Note: the PDK is modified. The flow below ran on ASAP7 with modified .lib files, in which the cells' delays, pin capacitances and power were randomly rescaled. The results are therefore not those of the original ASAP7. The other PDK files (.lef, .gds, wire RC) are unchanged.

[src/rtl/dram_unpacker_if.sv]
// -----------------------------------------------------------------------------
// dram_unpacker_if
// Groups the DRAM read-command port, the DRAM return-FIFO port and the
// unpacked sample stream used by dram_unpacker.
//
//   rd_adx / read_req / read_allowed        : read command handshake
//   has_return_data / get_return_data       : return FIFO status and pop
//   rd_data_return / rd_adx_return          : head of the return FIFO
//   sample_data / sample_valid / sample_ready : 32-bit sample stream
//
// master : the unpacker side (issues reads, pops returns, emits samples)
// slave  : the memory controller / sample consumer side
// -----------------------------------------------------------------------------
interface dram_unpacker_if #(
  parameter int ADDR_W = 27
);
  logic [ADDR_W-1:0] rd_adx;
  logic              read_req;
  logic              read_allowed;
  logic              has_return_data;
  logic              get_return_data;
  logic [127:0]      rd_data_return;
  logic [ADDR_W-1:0] rd_adx_return;
  logic [31:0]       sample_data;
  logic              sample_valid;
  logic              sample_ready;

  modport master (
    output rd_adx, read_req, get_return_data, sample_data, sample_valid,
    input  read_allowed, has_return_data, rd_data_return, rd_adx_return,
           sample_ready
  );

  modport slave (
    input  rd_adx, read_req, get_return_data, sample_data, sample_valid,
    output read_allowed, has_return_data, rd_data_return, rd_adx_return,
           sample_ready
  );
endinterface

[src/rtl/dram_unpacker.sv]
// -----------------------------------------------------------------------------
// dram_unpacker
// Reads a run of 128-bit words from DRAM starting at base_adx and unpacks them
// into a stream of 32-bit samples (lane 0 = bits [31:0] first). Keeps at most
// MAX_OUTSTANDING reads in flight, checks that returns come back in address
// order, and supports an abort that drains in-flight returns before idling.
//
// Ports
//   clk, resetn         : clock, synchronous active-low reset
//   start               : pulse, begins a readback when idle
//   abort               : level, ends a readback early
//   base_adx            : address of the first word (sampled on start)
//   sample_count        : number of 32-bit samples (sampled on start)
//   bus (master)        : DRAM read/return ports and sample stream
//   busy                : not idle
//   done                : one-cycle pulse on normal completion
//   aborted             : one-cycle pulse when an abort flush completes
//   adx_error           : sticky, a return address did not match expectation
// -----------------------------------------------------------------------------
module dram_unpacker #(
  parameter int ADDR_W          = 27,
  parameter int MAX_OUTSTANDING = 4
) (
  input  logic              clk,
  input  logic              resetn,
  input  logic              start,
  input  logic              abort,
  input  logic [ADDR_W-1:0] base_adx,
  input  logic [31:0]       sample_count,
  dram_unpacker_if.master   bus,
  output logic              busy,
  output logic              done,
  output logic              aborted,
  output logic              adx_error
);

  localparam int OUT_W = $clog2(MAX_OUTSTANDING + 1);
  localparam logic [ADDR_W-1:0] WORD_STEP = ADDR_W'(8);

  typedef enum logic [1:0] {
    IDLE  = 2'd0,
    RUN   = 2'd1,
    FLUSH = 2'd2,
    DONE  = 2'd3
  } state_t;

  state_t            state, state_next;
  logic [ADDR_W-1:0] issue_adx;
  logic [ADDR_W-1:0] expect_adx;
  logic [30:0]       words_total;
  logic [30:0]       words_issued;
  logic [OUT_W-1:0]  outstanding;
  logic [31:0]       samples_left;
  logic [127:0]      hold_data;
  logic [1:0]        lane;
  logic              hold_full;
  logic              adx_error_q;

  logic        accept;
  logic        pop;
  logic        handshake;
  logic        hold_emptying;
  logic        last_sample;
  logic [30:0] words_needed;

  // ceil(sample_count/4) without overflow: whole words plus one if any
  // samples spill into a partial final word.
  assign words_needed = {1'b0, sample_count[31:2]} + 31'(|sample_count[1:0]);

  assign bus.rd_adx   = issue_adx;
  assign bus.read_req = (state == RUN) && !abort &&
                        (words_issued < words_total) &&
                        (outstanding < OUT_W'(MAX_OUTSTANDING));
  assign accept       = bus.read_req && bus.read_allowed;

  assign bus.sample_valid = (state == RUN) && hold_full && !abort;
  assign bus.sample_data  = hold_data[{lane, 5'b0} +: 32];
  assign handshake        = bus.sample_valid && bus.sample_ready;
  assign last_sample      = handshake && (samples_left == 32'd1);
  // The holding register frees up after lane 3, or early on a short final word.
  assign hold_emptying    = handshake && ((lane == 2'd3) || (samples_left == 32'd1));

  assign bus.get_return_data = bus.has_return_data &&
                               (!hold_full || hold_emptying) &&
                               ((state == RUN) || (state == FLUSH));
  assign pop = bus.get_return_data;

  assign busy      = (state != IDLE);
  assign done      = (state == DONE);
  assign aborted   = (state == FLUSH) && (outstanding == '0);
  assign adx_error = adx_error_q;

  always_comb begin
    state_next = state;
    case (state)
      IDLE: begin
        if (start) state_next = (sample_count == 32'd0) ? DONE : RUN;
      end
      RUN: begin
        if (abort)            state_next = FLUSH;
        else if (last_sample) state_next = DONE;
      end
      FLUSH: begin
        if (outstanding == '0) state_next = IDLE;
      end
      DONE:    state_next = IDLE;
      default: state_next = IDLE;
    endcase
  end

  always_ff @(posedge clk) begin
    if (!resetn) begin
      state        <= IDLE;
      issue_adx    <= '0;
      expect_adx   <= '0;
      words_total  <= '0;
      words_issued <= '0;
      outstanding  <= '0;
      samples_left <= '0;
      hold_data    <= '0;
      lane         <= '0;
      hold_full    <= 1'b0;
      adx_error_q  <= 1'b0;
    end else begin
      state <= state_next;
      if ((state == IDLE) && start) begin
        issue_adx    <= base_adx;
        expect_adx   <= base_adx;
        words_total  <= words_needed;
        words_issued <= '0;
        outstanding  <= '0;
        samples_left <= sample_count;
        lane         <= '0;
        hold_full    <= 1'b0;
        adx_error_q  <= 1'b0;
      end else begin
        if (accept) begin
          issue_adx    <= issue_adx + WORD_STEP;
          words_issued <= words_issued + 31'd1;
        end

        case ({accept, pop})
          2'b10:   outstanding <= outstanding + OUT_W'(1);
          2'b01:   outstanding <= outstanding - OUT_W'(1);
          default: outstanding <= outstanding;
        endcase

        // Returns are expected strictly in issue order; a mismatch is only
        // flagged, the data is still consumed.
        if (pop) begin
          expect_adx <= expect_adx + WORD_STEP;
          if (bus.rd_adx_return != expect_adx) adx_error_q <= 1'b1;
        end

        if (handshake) begin
          samples_left <= samples_left - 32'd1;
          lane         <= lane + 2'd1;
        end

        // Leaving RUN drops whatever is held so a flush can pop freely.
        // A fresh pop overrides the lane advance from a same-cycle handshake.
        if (state_next != RUN) begin
          hold_full <= 1'b0;
        end else if (pop) begin
          hold_data <= bus.rd_data_return;
          lane      <= 2'd0;
          hold_full <= 1'b1;
        end else if (hold_emptying) begin
          hold_full <= 1'b0;
        end
      end
    end
  end

endmodule

[src/flat_wrapper.sv]
// flat-port wrapper written by rule: the top's interface ports become plain ports
module dram_unpacker_flat 
#(
  parameter int ADDR_W          = 27,
  parameter int MAX_OUTSTANDING = 4
)
  (clk, resetn, start, abort, base_adx, sample_count, busy, done, aborted, adx_error, bus_rd_adx, bus_read_req, bus_get_return_data, bus_sample_data, bus_sample_valid, bus_read_allowed, bus_has_return_data, bus_rd_data_return, bus_rd_adx_return, bus_sample_ready);
  dram_unpacker_if #(.ADDR_W(ADDR_W)) bus_i ();
  input  logic clk;
  input  logic resetn;
  input  logic start;
  input  logic abort;
  input  logic [ADDR_W-1:0] base_adx;
  input  logic [31:0] sample_count;
  output logic busy;
  output logic done;
  output logic aborted;
  output logic adx_error;
  output wire logic [$bits(bus_i.rd_adx)-1:0] bus_rd_adx;
  output wire logic [$bits(bus_i.read_req)-1:0] bus_read_req;
  output wire logic [$bits(bus_i.get_return_data)-1:0] bus_get_return_data;
  output wire logic [$bits(bus_i.sample_data)-1:0] bus_sample_data;
  output wire logic [$bits(bus_i.sample_valid)-1:0] bus_sample_valid;
  input wire logic [$bits(bus_i.read_allowed)-1:0] bus_read_allowed;
  input wire logic [$bits(bus_i.has_return_data)-1:0] bus_has_return_data;
  input wire logic [$bits(bus_i.rd_data_return)-1:0] bus_rd_data_return;
  input wire logic [$bits(bus_i.rd_adx_return)-1:0] bus_rd_adx_return;
  input wire logic [$bits(bus_i.sample_ready)-1:0] bus_sample_ready;
  assign bus_rd_adx = bus_i.rd_adx;
  assign bus_read_req = bus_i.read_req;
  assign bus_get_return_data = bus_i.get_return_data;
  assign bus_sample_data = bus_i.sample_data;
  assign bus_sample_valid = bus_i.sample_valid;
  assign bus_i.read_allowed = bus_read_allowed;
  assign bus_i.has_return_data = bus_has_return_data;
  assign bus_i.rd_data_return = bus_rd_data_return;
  assign bus_i.rd_adx_return = bus_rd_adx_return;
  assign bus_i.sample_ready = bus_sample_ready;
  dram_unpacker #(.ADDR_W(ADDR_W), .MAX_OUTSTANDING(MAX_OUTSTANDING)) u_core (.clk(clk), .resetn(resetn), .start(start), .abort(abort), .base_adx(base_adx), .sample_count(sample_count), .bus(bus_i), .busy(busy), .done(done), .aborted(aborted), .adx_error(adx_error));
endmodule
[config.mk]
export PLATFORM = asap7
export DESIGN_NAME = dram_unpacker_flat
export DESIGN_NICKNAME = d
export VERILOG_FILES = /design/src/rtl/dram_unpacker_if.sv /design/src/rtl/dram_unpacker.sv /design/src/flat_wrapper.sv
export SDC_FILE = /design/constraint.sdc
export NUM_CORES = 1
export LEC_CHECK = 0
export ABC_AREA = 1
export BUFFER_PORTS_ARGS = -buffer_cell BUFx4_ASAP7_75t_R
export CORE_MARGIN = 2.5
export CORE_UTILIZATION = 53
export CORNER = TC
export CTS_CLUSTER_SIZE = 28
export DETAILED_ROUTE_END_ITERATION = 16
export PLACE_DENSITY = 0.76
export SLEW_MARGIN = 0
export SYNTH_ARGS = -nofsm -noshare
export SYNTH_HDL_FRONTEND = slang
export SYNTH_SLANG_ARGS = --single-unit
export TC_NLDM_LIB_FILES = /design/modified/asap7sc7p5t_AO_RVT_TT_nldm_211120.lib /design/modified/asap7sc7p5t_INVBUF_RVT_TT_nldm_220122.lib /design/modified/asap7sc7p5t_OA_RVT_TT_nldm_211120.lib /design/modified/asap7sc7p5t_SIMPLE_RVT_TT_nldm_211120.lib /design/modified/asap7sc7p5t_SEQ_RVT_TT_nldm_220123.lib
[constraint.sdc]
# times in ps, capacitances in fF
create_clock -name clk -period 225 [get_ports clk]
set_clock_uncertainty 10 [all_clocks]
set_input_delay 45 -clock clk [delete_from_list [all_inputs] [get_ports clk]]
set_output_delay 45 -clock clk [all_outputs]
set_load 1 [all_outputs]
[asap7_excerpts/config.mk]
# From asap7/config.mk (excerpt)
# A value set with ?= is a default, which the design's own settings replace.
export DONT_USE_CELLS          = *x1p*_ASAP7* *xp*_ASAP7*
export DONT_USE_CELLS          += SDF* ICG*
export MIN_ROUTING_LAYER       ?= M2
export MIN_CLK_ROUTING_LAYER   ?= M4
export MAX_ROUTING_LAYER       ?= M7
[asap7_excerpts/tech.lef]
# From asap7/lef/asap7_tech_1x_201209.lef (excerpt)
LAYER M1
  TYPE ROUTING ;
  DIRECTION VERTICAL ;
  PITCH 0.036 ;
  WIDTH 0.018 ;
END M1
LAYER M2
  TYPE ROUTING ;
  DIRECTION HORIZONTAL ;
  WIDTH 0.018 ;
  PITCH 0.045 0.036 ;
END M2
LAYER M3
  TYPE ROUTING ;
  DIRECTION VERTICAL ;
  PITCH 0.036 ;
  WIDTH 0.018 ;
END M3
LAYER M4
  TYPE ROUTING ;
  DIRECTION HORIZONTAL ;
  PITCH 0.048 ;
  WIDTH 0.024 ;
END M4
LAYER M5
  TYPE ROUTING ;
  DIRECTION VERTICAL ;
  PITCH 0.048 ;
  WIDTH 0.024 ;
END M5
LAYER M6
  TYPE ROUTING ;
  DIRECTION HORIZONTAL ;
  PITCH 0.064 ;
  WIDTH 0.032 ;
END M6
LAYER M7
  TYPE ROUTING ;
  DIRECTION VERTICAL ;
  PITCH 0.064 ;
  WIDTH 0.032 ;
  TYPE ROUTING ;
  DIRECTION VERTICAL ;
END M7
# From asap7/lef/asap7sc7p5t_28_R_1x_220121a.lef (excerpt)
SITE asap7sc7p5t
  CLASS CORE ;
  SIZE 0.054 BY 0.270 ;
END asap7sc7p5t
[asap7_excerpts/setRC.tcl]
# From asap7/setRC.tcl (excerpt)
# kohm/um and fF/um, for estimates until the routed wires are extracted.
set_layer_rc -layer M2 -resistance 4.62311E-02 -capacitance 1.84542E-01
set_layer_rc -layer M3 -resistance 3.63251E-02 -capacitance 1.53955E-01
set_layer_rc -layer M4 -resistance 2.03083E-02 -capacitance 1.89434E-01
set_layer_rc -layer M5 -resistance 1.93005E-02 -capacitance 1.71593E-01
set_layer_rc -layer M6 -resistance 1.18619E-02 -capacitance 1.76146E-01
set_layer_rc -layer M7 -resistance 1.25311E-02 -capacitance 1.47030E-01
set_wire_rc -signal -resistance 3.23151E-02 -capacitance 1.73323E-01
set_wire_rc -clock -resistance 5.13971E-02 -capacitance 1.44549E-01
[asap7_excerpts/modified/cells.lib]
/* modified .lib (not the original values) */
/* Excerpt of the modified library that the flow read. It holds, for a selection of cell families,
   the type with the most total area after synthesis of run 1. It also covers part of the worst
   setup path after layout of run 1. Some of that path's arcs have their delay table, with only the
   index points near the path's slews and loads. The other tables are samples, cut to their first
   index points. Units and nominal conditions, the same in each file, are given once. Other cells,
   attributes and tables are omitted. */
/* /design/modified/asap7sc7p5t_AO_RVT_TT_nldm_211120.lib (modified) */
library (asap7sc7p5t_AO_RVT_TT_nldm_211120) {
  delay_model : table_lookup;
  capacitive_load_unit (1,ff);
  leakage_power_unit : "1pW";
  time_unit : "1ps";
  voltage_unit : "1V";
  nom_voltage : 0.7;
  lu_table_template (delay_template_7x7_x1) {
    variable_1 : input_net_transition;
    variable_2 : total_output_net_capacitance;
  }
  power_lut_template (power_template_7x7_x1) {
    variable_1 : input_transition_time;
    variable_2 : total_output_net_capacitance;
  }
  cell (AOI21x1_ASAP7_75t_R) {
    area : 0.11664;
    leakage_power () {
      value : 100.298;
    }
    pin (Y) {
      direction : output;
      function : "(!A1 * !B) + (!A2 * !B)";
      max_capacitance : 23.04;
      timing () {
        related_pin : "A2";
        timing_sense : negative_unate;
        timing_type : combinational;
        cell_fall (delay_template_7x7_x1) {
          index_1 ("5, 10, 20");
          index_2 ("0.72, 1.44, 2.88, 5.76");
          values ( \
            "4.13983, 5.25322, 7.44592, 11.7986", \
            "4.78301, 5.90378, 8.102, 12.4556", \
            "5.8114, 7.08154, 9.38142, 13.7484" \
          );
        }
      }
      internal_power () {
        related_pin : "B";
        when : "(!A1 * !A2)";
        rise_power (power_template_7x7_x1) {
          index_1 ("5, 10");
          index_2 ("0.36, 0.72");
          values ( \
            "0.342437, 0.347765", \
            "0.334681, 0.341308" \
          );
        }
      }
    }
    pin (A1) {
      direction : input;
      capacitance : 0.83439;
    }
    pin (A2) {
      direction : input;
      capacitance : 0.722467;
    }
    pin (B) {
      direction : input;
      capacitance : 0.850778;
    }
  }
}
/* /design/modified/asap7sc7p5t_INVBUF_RVT_TT_nldm_220122.lib (modified) */
library (asap7sc7p5t_INVBUF_RVT_TT_nldm_211120) {
  lu_table_template (delay_template_7x7_x1) {
    variable_1 : input_net_transition;
    variable_2 : total_output_net_capacitance;
  }
  power_lut_template (power_template_7x7_x1) {
    variable_1 : input_transition_time;
    variable_2 : total_output_net_capacitance;
  }
  cell (BUFx2_ASAP7_75t_R) {
    area : 0.0729;
    leakage_power () {
      value : 159.618;
    }
    pin (Y) {
      direction : output;
      function : "A";
      max_capacitance : 92.16;
    }
    pin (A) {
      direction : input;
      capacitance : 0.438109;
    }
  }
  cell (BUFx6f_ASAP7_75t_R) {
    area : 0.1458;
    pin (Y) {
      direction : output;
      function : "A";
      max_capacitance : 184.32;
      timing () {
        related_pin : "A";
        timing_sense : positive_unate;
        timing_type : combinational;
        cell_fall (delay_template_7x7_x1) {
          index_1 ("5, 10, 20");
          index_2 ("2.88, 5.76, 11.52");
          values ( \
            "9.03781, 10.3195, 12.4625", \
            "10.0809, 11.3636, 13.5111", \
            "12.1184, 13.383, 15.5306" \
          );
        }
      }
    }
    pin (A) {
      direction : input;
      capacitance : 0.986353;
    }
  }
  cell (INVx1_ASAP7_75t_R) {
    area : 0.04374;
    leakage_power () {
      value : 38.8807;
    }
    pin (Y) {
      direction : output;
      function : "!A";
      max_capacitance : 46.08;
      timing () {
        related_pin : "A";
        timing_sense : negative_unate;
        timing_type : combinational;
        cell_fall (delay_template_7x7_x1) {
          index_1 ("10, 20");
          index_2 ("0.72, 1.44, 2.88");
          values ( \
            "4.16503, 5.48618, 8.01187", \
            "5.45729, 7.22212, 9.93692" \
          );
        }
      }
      internal_power () {
        related_pin : "A";
        rise_power (power_template_7x7_x1) {
          index_1 ("5, 10");
          index_2 ("0.72, 1.44, 2.88");
          values ( \
            "0.227347, 0.233296, 0.237314", \
            "0.217363, 0.222975, 0.224694" \
          );
        }
      }
    }
    pin (A) {
      direction : input;
      capacitance : 0.638526;
    }
  }
}
/* /design/modified/asap7sc7p5t_OA_RVT_TT_nldm_211120.lib (modified) */
library (asap7sc7p5t_OA_RVT_TT_nldm_211120) {
  lu_table_template (delay_template_7x7_x1) {
    variable_1 : input_net_transition;
    variable_2 : total_output_net_capacitance;
  }
  cell (OA21x2_ASAP7_75t_R) {
    area : 0.10206;
    leakage_power () {
      value : 174.266;
    }
    pin (Y) {
      direction : output;
      function : "(A1 * B) + (A2 * B)";
      max_capacitance : 92.16;
      timing () {
        related_pin : "A1";
        timing_sense : positive_unate;
        timing_type : combinational;
        cell_fall (delay_template_7x7_x1) {
          index_1 ("5, 10");
          index_2 ("1.44, 2.88");
          values ( \
            "18.1329, 20.7827", \
            "19.0888, 21.7311" \
          );
        }
      }
    }
    pin (A1) {
      direction : input;
      capacitance : 0.521403;
    }
    pin (A2) {
      direction : input;
      capacitance : 0.549798;
    }
    pin (B) {
      direction : input;
      capacitance : 0.538295;
    }
  }
}
/* /design/modified/asap7sc7p5t_SIMPLE_RVT_TT_nldm_211120.lib (modified) */
library (asap7sc7p5t_SIMPLE_RVT_TT_nldm_211120) {
  lu_table_template (delay_template_7x7_x1) {
    variable_1 : input_net_transition;
    variable_2 : total_output_net_capacitance;
  }
  cell (AND3x1_ASAP7_75t_R) {
    area : 0.08748;
    leakage_power () {
      value : 161.216;
    }
    pin (Y) {
      direction : output;
      function : "(A * B * C)";
      max_capacitance : 46.08;
      timing () {
        related_pin : "C";
        timing_sense : positive_unate;
        timing_type : combinational;
        cell_rise (delay_template_7x7_x1) {
          index_1 ("5, 10");
          index_2 ("1.44, 2.88");
          values ( \
            "15.1482, 18.7709", \
            "15.695, 19.3132" \
          );
        }
      }
    }
    pin (A) {
      direction : input;
      capacitance : 0.57796;
    }
    pin (B) {
      direction : input;
      capacitance : 0.541955;
    }
    pin (C) {
      direction : input;
      capacitance : 0.541244;
    }
  }
  cell (MAJx2_ASAP7_75t_R) {
    area : 0.13122;
    leakage_power () {
      value : 186.809;
    }
    pin (Y) {
      direction : output;
      function : "(A * B) + (A * C) + (B * C)";
      max_capacitance : 92.16;
      timing () {
        related_pin : "A";
        timing_sense : positive_unate;
        timing_type : combinational;
        cell_rise (delay_template_7x7_x1) {
          index_1 ("5, 10");
          index_2 ("1.44, 2.88");
          values ( \
            "16.1368, 19.0002", \
            "17.2353, 20.093" \
          );
        }
      }
    }
    pin (A) {
      direction : input;
      capacitance : 0.519928;
    }
    pin (B) {
      direction : input;
      capacitance : 0.981108;
    }
    pin (C) {
      direction : input;
      capacitance : 0.834339;
    }
  }
  cell (NAND2x1_ASAP7_75t_R) {
    area : 0.08748;
    leakage_power () {
      value : 122.256;
    }
    pin (Y) {
      direction : output;
      function : "(!A) + (!B)";
      max_capacitance : 46.08;
      timing () {
        related_pin : "A";
        timing_sense : negative_unate;
        timing_type : combinational;
        cell_rise (delay_template_7x7_x1) {
          index_1 ("5, 10");
          index_2 ("0.72, 1.44, 2.88");
          values ( \
            "8.71676, 11.2067, 16.0632", \
            "10.1577, 12.7294, 17.5696" \
          );
        }
      }
    }
    pin (A) {
      direction : input;
      capacitance : 1.03969;
    }
    pin (B) {
      direction : input;
      capacitance : 1.03985;
    }
  }
  cell (NOR2x1_ASAP7_75t_R) {
    area : 0.08748;
    leakage_power () {
      value : 125.556;
    }
    pin (Y) {
      direction : output;
      function : "(!A * !B)";
      max_capacitance : 46.08;
      timing () {
        related_pin : "B";
        timing_sense : negative_unate;
        timing_type : combinational;
        cell_fall (delay_template_7x7_x1) {
          index_1 ("10, 20, 40");
          index_2 ("0.72, 1.44");
          values ( \
            "5.34593, 6.8096", \
            "6.89244, 8.75212", \
            "9.0142, 11.5489" \
          );
        }
      }
    }
    pin (A) {
      direction : input;
      capacitance : 0.871183;
    }
    pin (B) {
      direction : input;
      capacitance : 0.884947;
    }
  }
  cell (OR3x1_ASAP7_75t_R) {
    area : 0.08748;
    leakage_power () {
      value : 93.8472;
    }
    pin (Y) {
      direction : output;
      function : "(A) + (B) + (C)";
      max_capacitance : 46.08;
      timing () {
        related_pin : "A";
        timing_sense : positive_unate;
        timing_type : combinational;
        cell_rise (delay_template_7x7_x1) {
          index_1 ("5, 10, 20");
          index_2 ("0.72, 1.44, 2.88");
          values ( \
            "9.44634, 11.6191, 15.7483", \
            "10.6361, 12.8048, 16.9405", \
            "12.6773, 14.8513, 18.9915" \
          );
        }
      }
    }
    pin (A) {
      direction : input;
      capacitance : 0.461377;
    }
    pin (B) {
      direction : input;
      capacitance : 0.431388;
    }
    pin (C) {
      direction : input;
      capacitance : 0.431611;
    }
  }
  cell (XOR2x2_ASAP7_75t_R) {
    area : 0.16038;
    leakage_power () {
      value : 256.046;
    }
    pin (Y) {
      direction : output;
      function : "(A * !B) + (!A * B)";
      max_capacitance : 92.16;
      timing () {
        related_pin : "A";
        timing_sense : positive_unate;
        timing_type : combinational;
        when : "!B";
        cell_rise (delay_template_7x7_x1) {
          index_1 ("5, 10, 20");
          index_2 ("1.44, 2.88, 5.76");
          values ( \
            "13.4384, 15.7175, 19.6235", \
            "14.1422, 16.4197, 20.3257", \
            "15.4471, 17.714, 21.6063" \
          );
        }
      }
    }
    pin (A) {
      direction : input;
      capacitance : 0.90242;
    }
    pin (B) {
      direction : input;
      capacitance : 0.95259;
    }
  }
}
/* /design/modified/asap7sc7p5t_SEQ_RVT_TT_nldm_220123.lib (modified) */
library (asap7sc7p5t_SEQ_RVT_TT_nldm_220123) {
  lu_table_template (delay_template_7x7) {
    variable_1 : input_net_transition;
    variable_2 : total_output_net_capacitance;
  }
  power_lut_template (passive_power_template_7x1) {
    variable_1 : input_transition_time;
  }
  cell (DFFHQNx1_ASAP7_75t_R) {
    area : 0.2916;
    leakage_power () {
      value : 204.466;
    }
    pin (QN) {
      direction : output;
      function : "IQN";
      max_capacitance : 46.08;
      timing () {
        related_pin : "CLK";
        timing_sense : non_unate;
        timing_type : rising_edge;
        cell_fall (delay_template_7x7) {
          index_1 ("5, 10, 20");
          index_2 ("1.44, 2.88, 5.76");
          values ( \
            "48.6039, 56.5871, 68.5164", \
            "50.2718, 58.2558, 70.1854", \
            "53.4138, 61.3961, 73.3287" \
          );
        }
      }
    }
    pin (CLK) {
      direction : input;
      capacitance : 0.436757;
      internal_power () {
        when : "(!D * !QN)";
        fall_power (passive_power_template_7x1) {
          index_1 ("5, 10");
          values ( \
            "0.665651, 0.66167" \
          );
        }
      }
    }
    pin (D) {
      direction : input;
      capacitance : 0.514116;
    }
    ff (IQN,IQNN) {
      clocked_on : "CLK";
      next_state : "!D";
    }
  }
}
(results with the modified .lib)
Cells and area after synthesis of run 1, for the excerpt's cell types:

Instances and area
* DFFHQNx1: count 282, total area 82.231 sq um
* AOI21x1: count 240, total area 27.994 sq um
* INVx1: count 549, total area 24.013 sq um
* OA21x2: count 146, total area 14.901 sq um
* AND3x1: count 144, total area 12.597 sq um
* NOR2x1: count 137, total area 11.985 sq um
* BUFx2: count 137, total area 9.987 sq um
* XOR2x2: count 43, total area 6.896 sq um
* NAND2x1: count 18, total area 1.575 sq um
* OR3x1: count 9, total area 0.787 sq um
* MAJx2: count 4, total area 0.525 sq um
* types not in the excerpt (24): count 585, total area 77.536 sq um
* all cells: count 2294, total area 271.028 sq um

Cell delays on the worst setup path of the routed design of run 1:

Extracted parasitics: loads include the wires, and delays are computed at the effective capacitance, not at the whole load.

* path kind: register to output
* clock arrival at the launching flip-flop: 46.8 ps

Arc by arc
* DFFHQNx1: pins CLK to QN, edge in and out rise to fall, wire delay to the input 0.0 ps, input slew 10.0 ps, fanout 2, load 2.22 fF, cell delay 54.4 ps
* INVx1: pins A to Y, edge in and out fall to rise, wire delay to the input 0.3 ps, input slew 30.0 ps, fanout 2, load 1.63 fF, cell delay 10.2 ps
* NOR2x1: pins B to Y, edge in and out rise to fall, wire delay to the input 0.1 ps, input slew 12.0 ps, fanout 1, load 0.75 fF, cell delay 5.7 ps
* INVx1: pins A to Y, edge in and out fall to rise, wire delay to the input 0.1 ps, input slew 6.0 ps, fanout 1, load 0.66 fF, cell delay 3.8 ps
* AND3x1: pins C to Y, edge in and out rise to rise, wire delay to the input 0.1 ps, input slew 4.5 ps, fanout 2, load 1.89 fF, cell delay 16.2 ps
* INVx1: pins A to Y, edge in and out rise to fall, wire delay to the input 0.1 ps, input slew 12.9 ps, fanout 1, load 0.70 fF, cell delay 4.5 ps
* OA21x2: pins A1 to Y, edge in and out fall to fall, wire delay to the input 0.1 ps, input slew 4.5 ps, fanout 1, load 1.09 fF, cell delay 17.4 ps
* INVx1: pins A to Y, edge in and out fall to rise, wire delay to the input 0.2 ps, input slew 7.7 ps, fanout 1, load 0.83 fF, cell delay 4.5 ps
* AOI21x1: pins A2 to Y, edge in and out rise to fall, wire delay to the input 0.1 ps, input slew 5.5 ps, fanout 1, load 1.24 fF, cell delay 5.0 ps
* OAI21x1: pins B to Y, edge in and out fall to rise, wire delay to the input 0.1 ps, input slew 7.5 ps, fanout 1, load 0.99 fF, cell delay 5.5 ps
* AOI21x1: pins A2 to Y, edge in and out rise to fall, wire delay to the input 0.1 ps, input slew 12.5 ps, fanout 2, load 1.69 fF, cell delay 6.5 ps
* BUFx6f: pins A to Y, edge in and out fall to fall, wire delay to the input 0.2 ps, input slew 8.7 ps, fanout 2, load 2.83 fF, cell delay 9.6 ps
* BUFx6f: pins A to Y, edge in and out fall to fall, wire delay to the input 0.9 ps, input slew 5.3 ps, fanout 1, load 1.29 fF, cell delay 8.4 ps

* data arrival time: 200.7 ps
* data required time: 170.0 ps
* path slack: -30.7 ps

(results with the modified .lib)
==> run metrics, run 1 <==
TNS Setup -1252 ps; die height 27.61 um; asr flop ratio synth 0%; leakage 387.8 nW; slack of the critical path -30.73 ps; Max Slew Vio Count 0; distinct cell type count after synthesis 35; Final Hold Viols 0; DRT Wirelength 7.845 mm; 1st-iter DRT viols 346; Worst-Margin Slew 116.6 ps; CTS Sinks 282; maximum VDD drop 8.105 mV; warning count from the yosys run 1; Max-Cap Viols 0; post-DP HPWL 5.384 mm; Post-Place Cells 2785; placed cell area 312.9 um^2; CP Depth 12; crit path launch type flop; wl on M2 2.733 mm; Synth area leaders DFFHQNx1 (30%), AOI21x1 (10%), AOI211x1 (10%); CTS tree done; WP buf/inv 6; crit path max fanout 2; status finished with violations; CTS max path bufs 3; CP max stage cell DFFHQNx1; total congestion overflow 0; Mapped Nets 2515; RSZ-0062 raised after global routing true; number of detailed-route iterations in the first pass 4; design area 353.1 um^2; IO Port Bufs 286; DR WL/cell 2.568 um; CP top delay family flip-flops; Setup Crit Path Kind flop to output pin; DRC 0; #FFs+latches synth 282; clock latency on the worst-skew pair 51 ps; worst path required time 170 ps; CTS clk-pin slew, worst paths 14 ps; Finish-stage setup viols 185; Post-Layout Cell Count 3055; most common cell type on the critical path INVx1; # rows 83; Final period util 113.7%; syn_area_per_cell 0.1181 um^2; largest net degree at the start of global routing 87; failing checks setup timing; Crit. End Element output pin; Ports 287; vias in the first global route 20200; Die X 27.61 um; Vias/cell 7.424; mapped cell area 271.0 um^2; Main synth FF type DFFHQNx1; most instantiated library cell after synthesis INVx1; Total Routing Usage GR 11.20%; H-Tree Depth 1; Hold Slack 0.3514 ps; Mapped Cells 2294; Worst path max stage delay 54 ps; Root Buffer Master BUFx8; Pwr Density 13130 nW/um^2; fin crit period 255.7 ps; Hold Path Cell Cnt 4; area leader, netlist DFFHQNx1; Initial Util 53.58%; share of the synthesized area in the top cell type 30.34%; DR WL M3 3.775 mm; core area 505.8 um^2; most frequent cells after synthesis INVx1 (549), DFFHQNx1 (282), AOI21x1 (240); via count 22681; area grow syn2layout 30.28%; CTS buffer count 20; first-pass GRT wire length 11.10 mm; Slew headroom 63.55%; Register-to-Register Path Depth 15; total power 4.634 mW; Worst Path Arrival 201 ps; Nets 3096; WL M4 1.031 mm; worst-path cell chain INVx1, NOR2x1, INVx1, AND3x1, INVx1, OA21x2, INVx1, AOI21x1, OAI21x1, AOI21x1, BUFx6f, BUFx6f; Fmax 3.910 GHz; gpl congestion 0.6178; share of cells above drive strength 1 39.46%; Ant. Diodes 0; DRT antenna net count 0; DIE AREA 762.5 um^2; worst hold-check path type primary input to flop; post-synthesis sequential area ratio 30.34%
==> final timing paths <==
check                               start                    end  slack, ps
setup / recovery  u_core.words_issued[17]           bus_read_req        -31
hold / removal               base_adx[11]  u_core.bus.rd_adx[11]        0.4
setup reg to reg          u_core.state[1]   u_core.hold_data[49]        -12
hold reg to reg     u_core.bus.rd_adx[21]  u_core.bus.rd_adx[21]         34
==> power breakdown <==
part | internal (mW) | switching, mW
logic | 0.805 | 0.511
clock network | 0.830 | 0.548
registers | 1.89 | 0.0481
==> cells in the final DEF (no fill, tap or decap), drive strengths merged, types with 37 or more instances in the layout <==
master	netlist	routed
AO21	94	94
XOR2	48	48
AOI211	158	158
AOI221	41	41
INV	551	566
OA21	146	146
BUF	157	737
NOR2	138	138
AOI21	240	240
AND3	149	149
DFFHQN	282	282
XNOR2	37	37
AND2	100	100
==> flip-flops by register name, indices dropped and copies added (netlist names), 3 cells and up <==
name	count
u_core.bus.rd_adx	26
u_core.outstanding	3
u_core.hold_data	128
u_core.expect_adx	25
u_core.samples_left	32
u_core.words_issued	31
u_core.words_total	31
==> routing by layer <==
metal | part of all wire [%] | up-vias | global-route usage (%)
M7 | 0 | - | 0
M6 | 0 | 0 | 0
M5 | 3.9 | 2 | 2.594
M4 | 13 | 225 | 3.390
M3 | 48 | 1627 | 22.72
M2 | 35 | 12154 | 25.60
M1 | - | 8673 | -
==> final cells by class <==
class / count / area (um^2)
Inverter: 551 / 24.41
Timing Repair Buffer: 714 / 78.47
Timing Repair inverter: 2 / 0.1604
Fill cell: 2190 / 152.8
Clock inverter: 13 / 0.9477
Multi-Input combinational cell: 1304 / 155.5
Tap cell: 166 / 4.841
Sequential cell: 282 / 82.23
Clock buffer: 23 / 6.532
==> tightest hold or removal path: cells and delay by family <==
family / cells / cell delay [ps]
compound gates: 3 / 17
buf+inv: 1 / 13
==> cell families (layout without fill, tap and decap cells) <==
| group | Yosys count | count (layout) | share of synthesized area, % |
|---|---|---|---|
| simple gates | 470 | 470 | 15.75 |
| flops | 282 | 282 | 30.34 |
| buf+inv | 708 | 1303 | 13.23 |
| compound gates | 745 | 745 | 35.43 |
| xor+xnor | 85 | 85 | 5.057 |
| fa+ha+maj | 4 | 4 | 0.1937 |
==> metrics by stage <==
step	utilization [%]	setup slack, ps
after detailed placement	61.85	-4.211
after global routing	69.80	-38.04
after CTS	66.77	-31.78
after global placement	61.85	-2.446
final	69.80	-30.73
after floorplan	-	-0.7213
==> what timing repair did <==
action / 4_1_cts / 5_1_grt
endpoints found under the setup margin: 43 / 216
setup buffers: 26 / 50
hold endpoints to repair: 125 / 5
hold buffers: 124 / 5
resized for setup: 136 / 170
gates cloned: 13 / 23
pin swaps: 39 / 73
Power figures use the tool's default switching activity.
==> run 2: changes to the inputs <==
- SETUP_SLACK_MARGIN: default -> 2.0
(results with the modified .lib)
==> run metrics, run 2 (synthesis gave the netlist of run 1 again) <==
status finished with violations; failing checks setup timing; Final period util 111.9%; area grow syn2layout 31.85%; Register-to-Register Path Depth 15; DRT antenna net count 0; total congestion overflow 0; die height 27.61 um; share of cells above drive strength 1 39.55%; H-Tree Depth 1; core area 505.8 um^2; worst hold-check path type primary input to flop; Worst-Margin Slew 100.4 ps; DR WL M3 3.963 mm; DRC 0; WL M4 1.123 mm; slack of the critical path -26.87 ps; CTS clk-pin slew, worst paths 9 ps; most common cell after layout, fill and taps aside INVx1; maximum VDD drop 8.202 mV; Most Crowded Layer GR M2; Initial Util 53.58%; largest registers u_core.hold_data: 128 flops, u_core.samples_left: 32 flops; wl on M2 2.723 mm; post-DP HPWL 5.464 mm; Worst path max stage delay 52 ps; Vias/cell 7.502; CTS max path bufs 3; DIE AREA 762.5 um^2; leakage 399.9 nW; Max-Cap Viols 0; WP buf/inv 4; crit path max fanout 3; Final Hold Viols 0; number of flip-flops under the largest register name 128; Hold Slack 2.154 ps; largest net degree at the start of global routing 57; routing usage on M4 3.728%; CP max stage cell DFFHQNx1; GRT M2 Usage 25.37%; first-pass GRT wire length 11.18 mm; Setup Crit Path Kind flop to output pin; CTS buffer count 19; worst path required time 170 ps; DRT Wirelength 8.192 mm; Biggest register u_core.hold_data; crit path launch type flop; CTS Sinks 282; most common cell type on the critical path AOI21x1; 1st-iter DRT viols 408; via count 23038; Ant. Diodes 0; vias in the first global route 20352; IO Port Bufs 286; Slew headroom 68.62%; # rows 83; Crit. End Element output pin; RSZ-0062 raised after global routing true; worst-path cell chain XNOR2x2, AND3x4, AOI21x1, INVx1, AOI21x1, INVx1, AOI21x1, OAI21x1, AOI21x1, BUFx6f, BUFx6f; total power 4.627 mW; Hold Path Cell Cnt 3; Max Slew Vio Count 0; most frequent cells in the layout INVx1 (543), DFFHQNx1 (282), BUFx4 (255); Finish-stage setup viols 185; CTS tree done; gpl congestion 0.6301; number of detailed-route iterations in the first pass 5; Pwr Density 12950 nW/um^2; Nets 3114; Fmax 3.970 GHz; Post-Place Cells 2788; Root Buffer Master BUFx8; Total Routing Usage GR 11.31%; fin crit period 251.9 ps; Worst Path Arrival 197 ps; clock latency on the worst-skew pair 48 ps; Ports 287; placed cell area 313.5 um^2; CP Depth 11; design area 357.3 um^2; CP top delay family flip-flops; Post-Layout Cell Count 3071; DR WL/cell 2.668 um; M3 usage 22.79%; Die X 27.61 um
## run 2: area by class of cell
type                       count  area (um^2)
multi-input combinational   1304        155.3
fill                        2139        148.5
timing repair buffer         733        83.46
sequential                   282        82.23
inverter                     551        24.41
clock buffer                  25        6.357
tap                          166        4.841
clock inverter                 8       0.5832
timing repair inverter         2       0.1895
## run 2: worst register-to-register path, stage delays in order (launching register included)
cell and delay (ps):
DFFHQNx1 56, BUFx3 15, BUFx6f 9, INVx3 3, OA211x2 26, AO21x1 12, AO21x1 13, BUFx3 10
AOI21x1 7, BUFx6f 11, BUFx6f 12, BUFx12f 9, BUFx6f 9, BUFx12f 9, AOI21x1 6, AOI211x1 10
## run 2: what timing repair did
item	in CTS	in global routing
pin swaps	39	43
resized for setup	132	212
gates cloned	13	32
hold buffers	101	19
setup endpoints to repair	37	210
setup buffers	24	63
endpoints found under the hold margin	102	19
## run 2: metrics by stage
stage	setup TNS [ps]	setup slack [ps]	utilization [%]
3_5_place_dp	0	1.904	61.97
6_report	-1914	-26.87	70.64
2_1_floorplan	-0.7213	-0.7213	-
5_1_grt	-2734	-35.25	70.64
3_3_place_gp	0	5.371	61.97
4_1_cts	-329.3	-29.58	66.36
## run 2: per-layer routing
| metal | vias up | part of all wire (%) |
|---|---|---|
| M1 | 8708 | - |
| M2 | 12288 | 33 |
| M3 | 1770 | 48 |
| M4 | 263 | 14 |
| M5 | 5 | 4.5 |
| M6 | 4 | 0 |
| M7 | - | 0.16 |
## run 2: final timing paths
check / startpoint / end / slack [ps]
max: u_core.words_issued[13] / bus_read_req / -27
min: bus_rd_data_return[28] / u_core.hold_data[28] / 2
max reg2reg: u_core.state[1] / u_core.hold_data[84] / -20
min reg2reg: u_core.bus.rd_adx[17] / u_core.bus.rd_adx[17] / 34
## run 2: power by group
part           total, mW  switching [mW]  internal (mW)
Sequential          1.94          0.0476           1.89
Combinational       1.38           0.529          0.852
Clock               1.30           0.525          0.780
==> run 3: changes to the inputs <==
- CORE_UTILIZATION: 53 -> 59
- PLACE_DENSITY: 0.76 -> 0.8
- clock period: 225 -> 235 ps (I/O delays scaled with it)
(results with the modified .lib)
==> run metrics, run 3 (synthesis gave the netlist of run 1 again) <==
Clock Power Share 30.9%; CP Depth 11; worst slack, placed 1.593 ps; Post-Layout Cell Count 2935; gpl congestion 0.6118; Die X 26.43 um; Reg power frac 43.4%; reg2reg start u_core.words_issued[10]; Register-to-Register Path Depth 17; Hold Path Cell Cnt 3; most common cell after layout, fill and taps aside INVx1; largest registers u_core.hold_data: 128 flops, u_core.samples_left: 32 flops; DIE AREA 698.7 um^2; worst path required time 178 ps; number of flip-flops under the largest register name 128; WP buf/inv 4; hold_sp bus_rd_data_return[86]; combinational share of power 25.7%; Max-Cap Viols 0; CP max stage cell DFFHQNx1; DRC 0; CTS clk-pin slew, worst paths 9 ps; status finished with violations; Root Buffer Master BUFx8; Initial Util 60.18%; core area 450.3 um^2; Worst-Margin Slew 84.46 ps; share of cells above drive strength 1 36.63%; # rows 78; area grow syn2layout 24.13%; Final period util 111.8%; DR WL/cell 2.581 um; DRT antenna net count 0; maximum VDD drop 10.75 mV; Vias/cell 7.631; leakage 351.7 nW; crit path max fanout 2; failing checks setup timing; Biggest register u_core.hold_data; CTS Sinks 282; total congestion overflow 0; RSZ-0062 raised after global routing true; Post-Place Cells 2721; Total Routing Usage GR 12.01%; worst-path cell chain XNOR2x2, AND3x4, AOI21x1, INVx1, AOI21x1, INVx1, AOI21x1, OAI21x1, AOI21x1, BUFx6f, BUFx6f; critical path startpoint u_core.words_total[9]; Ports 287; H-Tree Depth 1; fill count 1951; CTS tree done; CP top delay family flip-flops; IO Port Bufs 286; slack of the critical path -27.69 ps; Setup Crit Path Kind flop to output pin; Nets 2989; Ant. Diodes 0; 1st-iter DRT viols 406; CTS max path bufs 3; CTS buffer count 20; Finish-stage setup viols 32; crit path launch type flop; total power 4.289 mW; Final Hold Viols 0; most frequent cells in the layout INVx1 (545), DFFHQNx1 (282), BUFx4 (253); vias in the first global route 20216; DRT Wirelength 7.575 mm; Fmax 3.807 GHz; Finished Core Util 74.71%; post-DP HPWL 5.277 mm; fin crit period 262.7 ps; most common cell type on the critical path AOI21x1; Slew headroom 73.60%; Worst path max stage delay 52 ps; Max Slew Vio Count 0; Pint 3.273 mW; Switching Fraction 23.68%; largest net degree at the start of global routing 59; clock latency on the worst-skew pair 49 ps; worst hold-check path type primary input to flop; die height 26.43 um; Switch Pwr 1.016 mW; Pwr Density 12750 nW/um^2; Worst Path Arrival 206 ps; Crit. End Element output pin; via count 22396; number of detailed-route iterations in the first pass 4; first-pass GRT wire length 10.99 mm
==> run 3: cell count changes in the layout (fill, tap and decap cells not counted), sizes merged <==
cell / before / now
BUF: 758 / 636
CKINVDC: 0 / 1
INV: 561 / 556
==> run 3: timing repair <==
item | in CTS | in global routing
setup buffers | 30 | 38
hold buffers | 86 | 17
pin swaps | 26 | 62
setup endpoints to repair | 34 | 204
gates cloned | 9 | 9
resized for setup | 114 | 86
endpoints found under the hold margin | 86 | 17
==> run 3: layout make-up <==
| class | instances | area (um^2) | area share [%] |
|---|---|---|---|
| Timing Repair Buffer | 608 | 62.87 | 18.69 |
| Clock inverter | 5 | 0.6269 | 0.1863 |
| Inverter | 551 | 24.29 | 7.220 |
| Multi-Input combinational cell | 1304 | 154.8 | 46.01 |
| Tap cell | 156 | 4.549 | 1.352 |
| Sequential cell | 282 | 82.23 | 24.44 |
| Clock buffer | 28 | 7.028 | 2.089 |
| Timing Repair inverter | 1 | 0.04374 | 0.01300 |
==> run 3: worst paths after layout <==
check	slack (ps)	end
worst max-delay path	-28	bus_read_req
worst min-delay path	1	u_core.hold_data[86]
worst max register to register	-0.5	u_core.words_issued[19]
worst min register to register	34	u_core.bus.rd_adx[17]
==> run 3: power by group through the flow <==
stage	Combinational, mW	Clock (mW)	Sequential [mW]
2_1_floorplan	0.696	0	1.89
4_1_cts	1.05	1.32	1.86
6_report	1.10	1.32	1.86
3_5_place_dp	0.987	0	1.89
3_3_place_gp	0.976	0	1.89
5_1_grt	1.14	1.36	1.86
==> run 3: routing by layer <==
layer  vias to the layer above  global-route usage [%]  wire length [um]
M7                           -                       0                 0
M1                        8457                       -                 -
M2                       11966                   26.28              2485
M4                         264                   4.345              1073
M5                           4                   4.045               401
M6                           2                       0                 3
M3                        1703                   23.90              3611
==> run 3: through the flow <==
step	setup TNS, ps	area [um^2]	hold slack [ps]
floorplan	0	271.0	31.95
CTS	-133.1	327.9	0.02924
detailed placement	0	307.2	33.08
global placement	0	307.2	32.94
finish	-180.4	336.4	1.498
global route	-566.4	336.4	0.002123
==> run 3: worst register-to-register path: stages, from the launching register on <==
cell and delay, ps:
DFFHQNx1 54, INVx1 11, NOR2x1 6, INVx1 8, OA21x2 17, AOI21x1 4, INVx1 5, AOI21x1 5
INVx1 5, AOI21x1 5, OAI21x1 11, AOI21x1 7, BUFx6f 10, BUFx3 16, AND3x4 19, AND2x2 11
INVx1 5, AND3x1 12
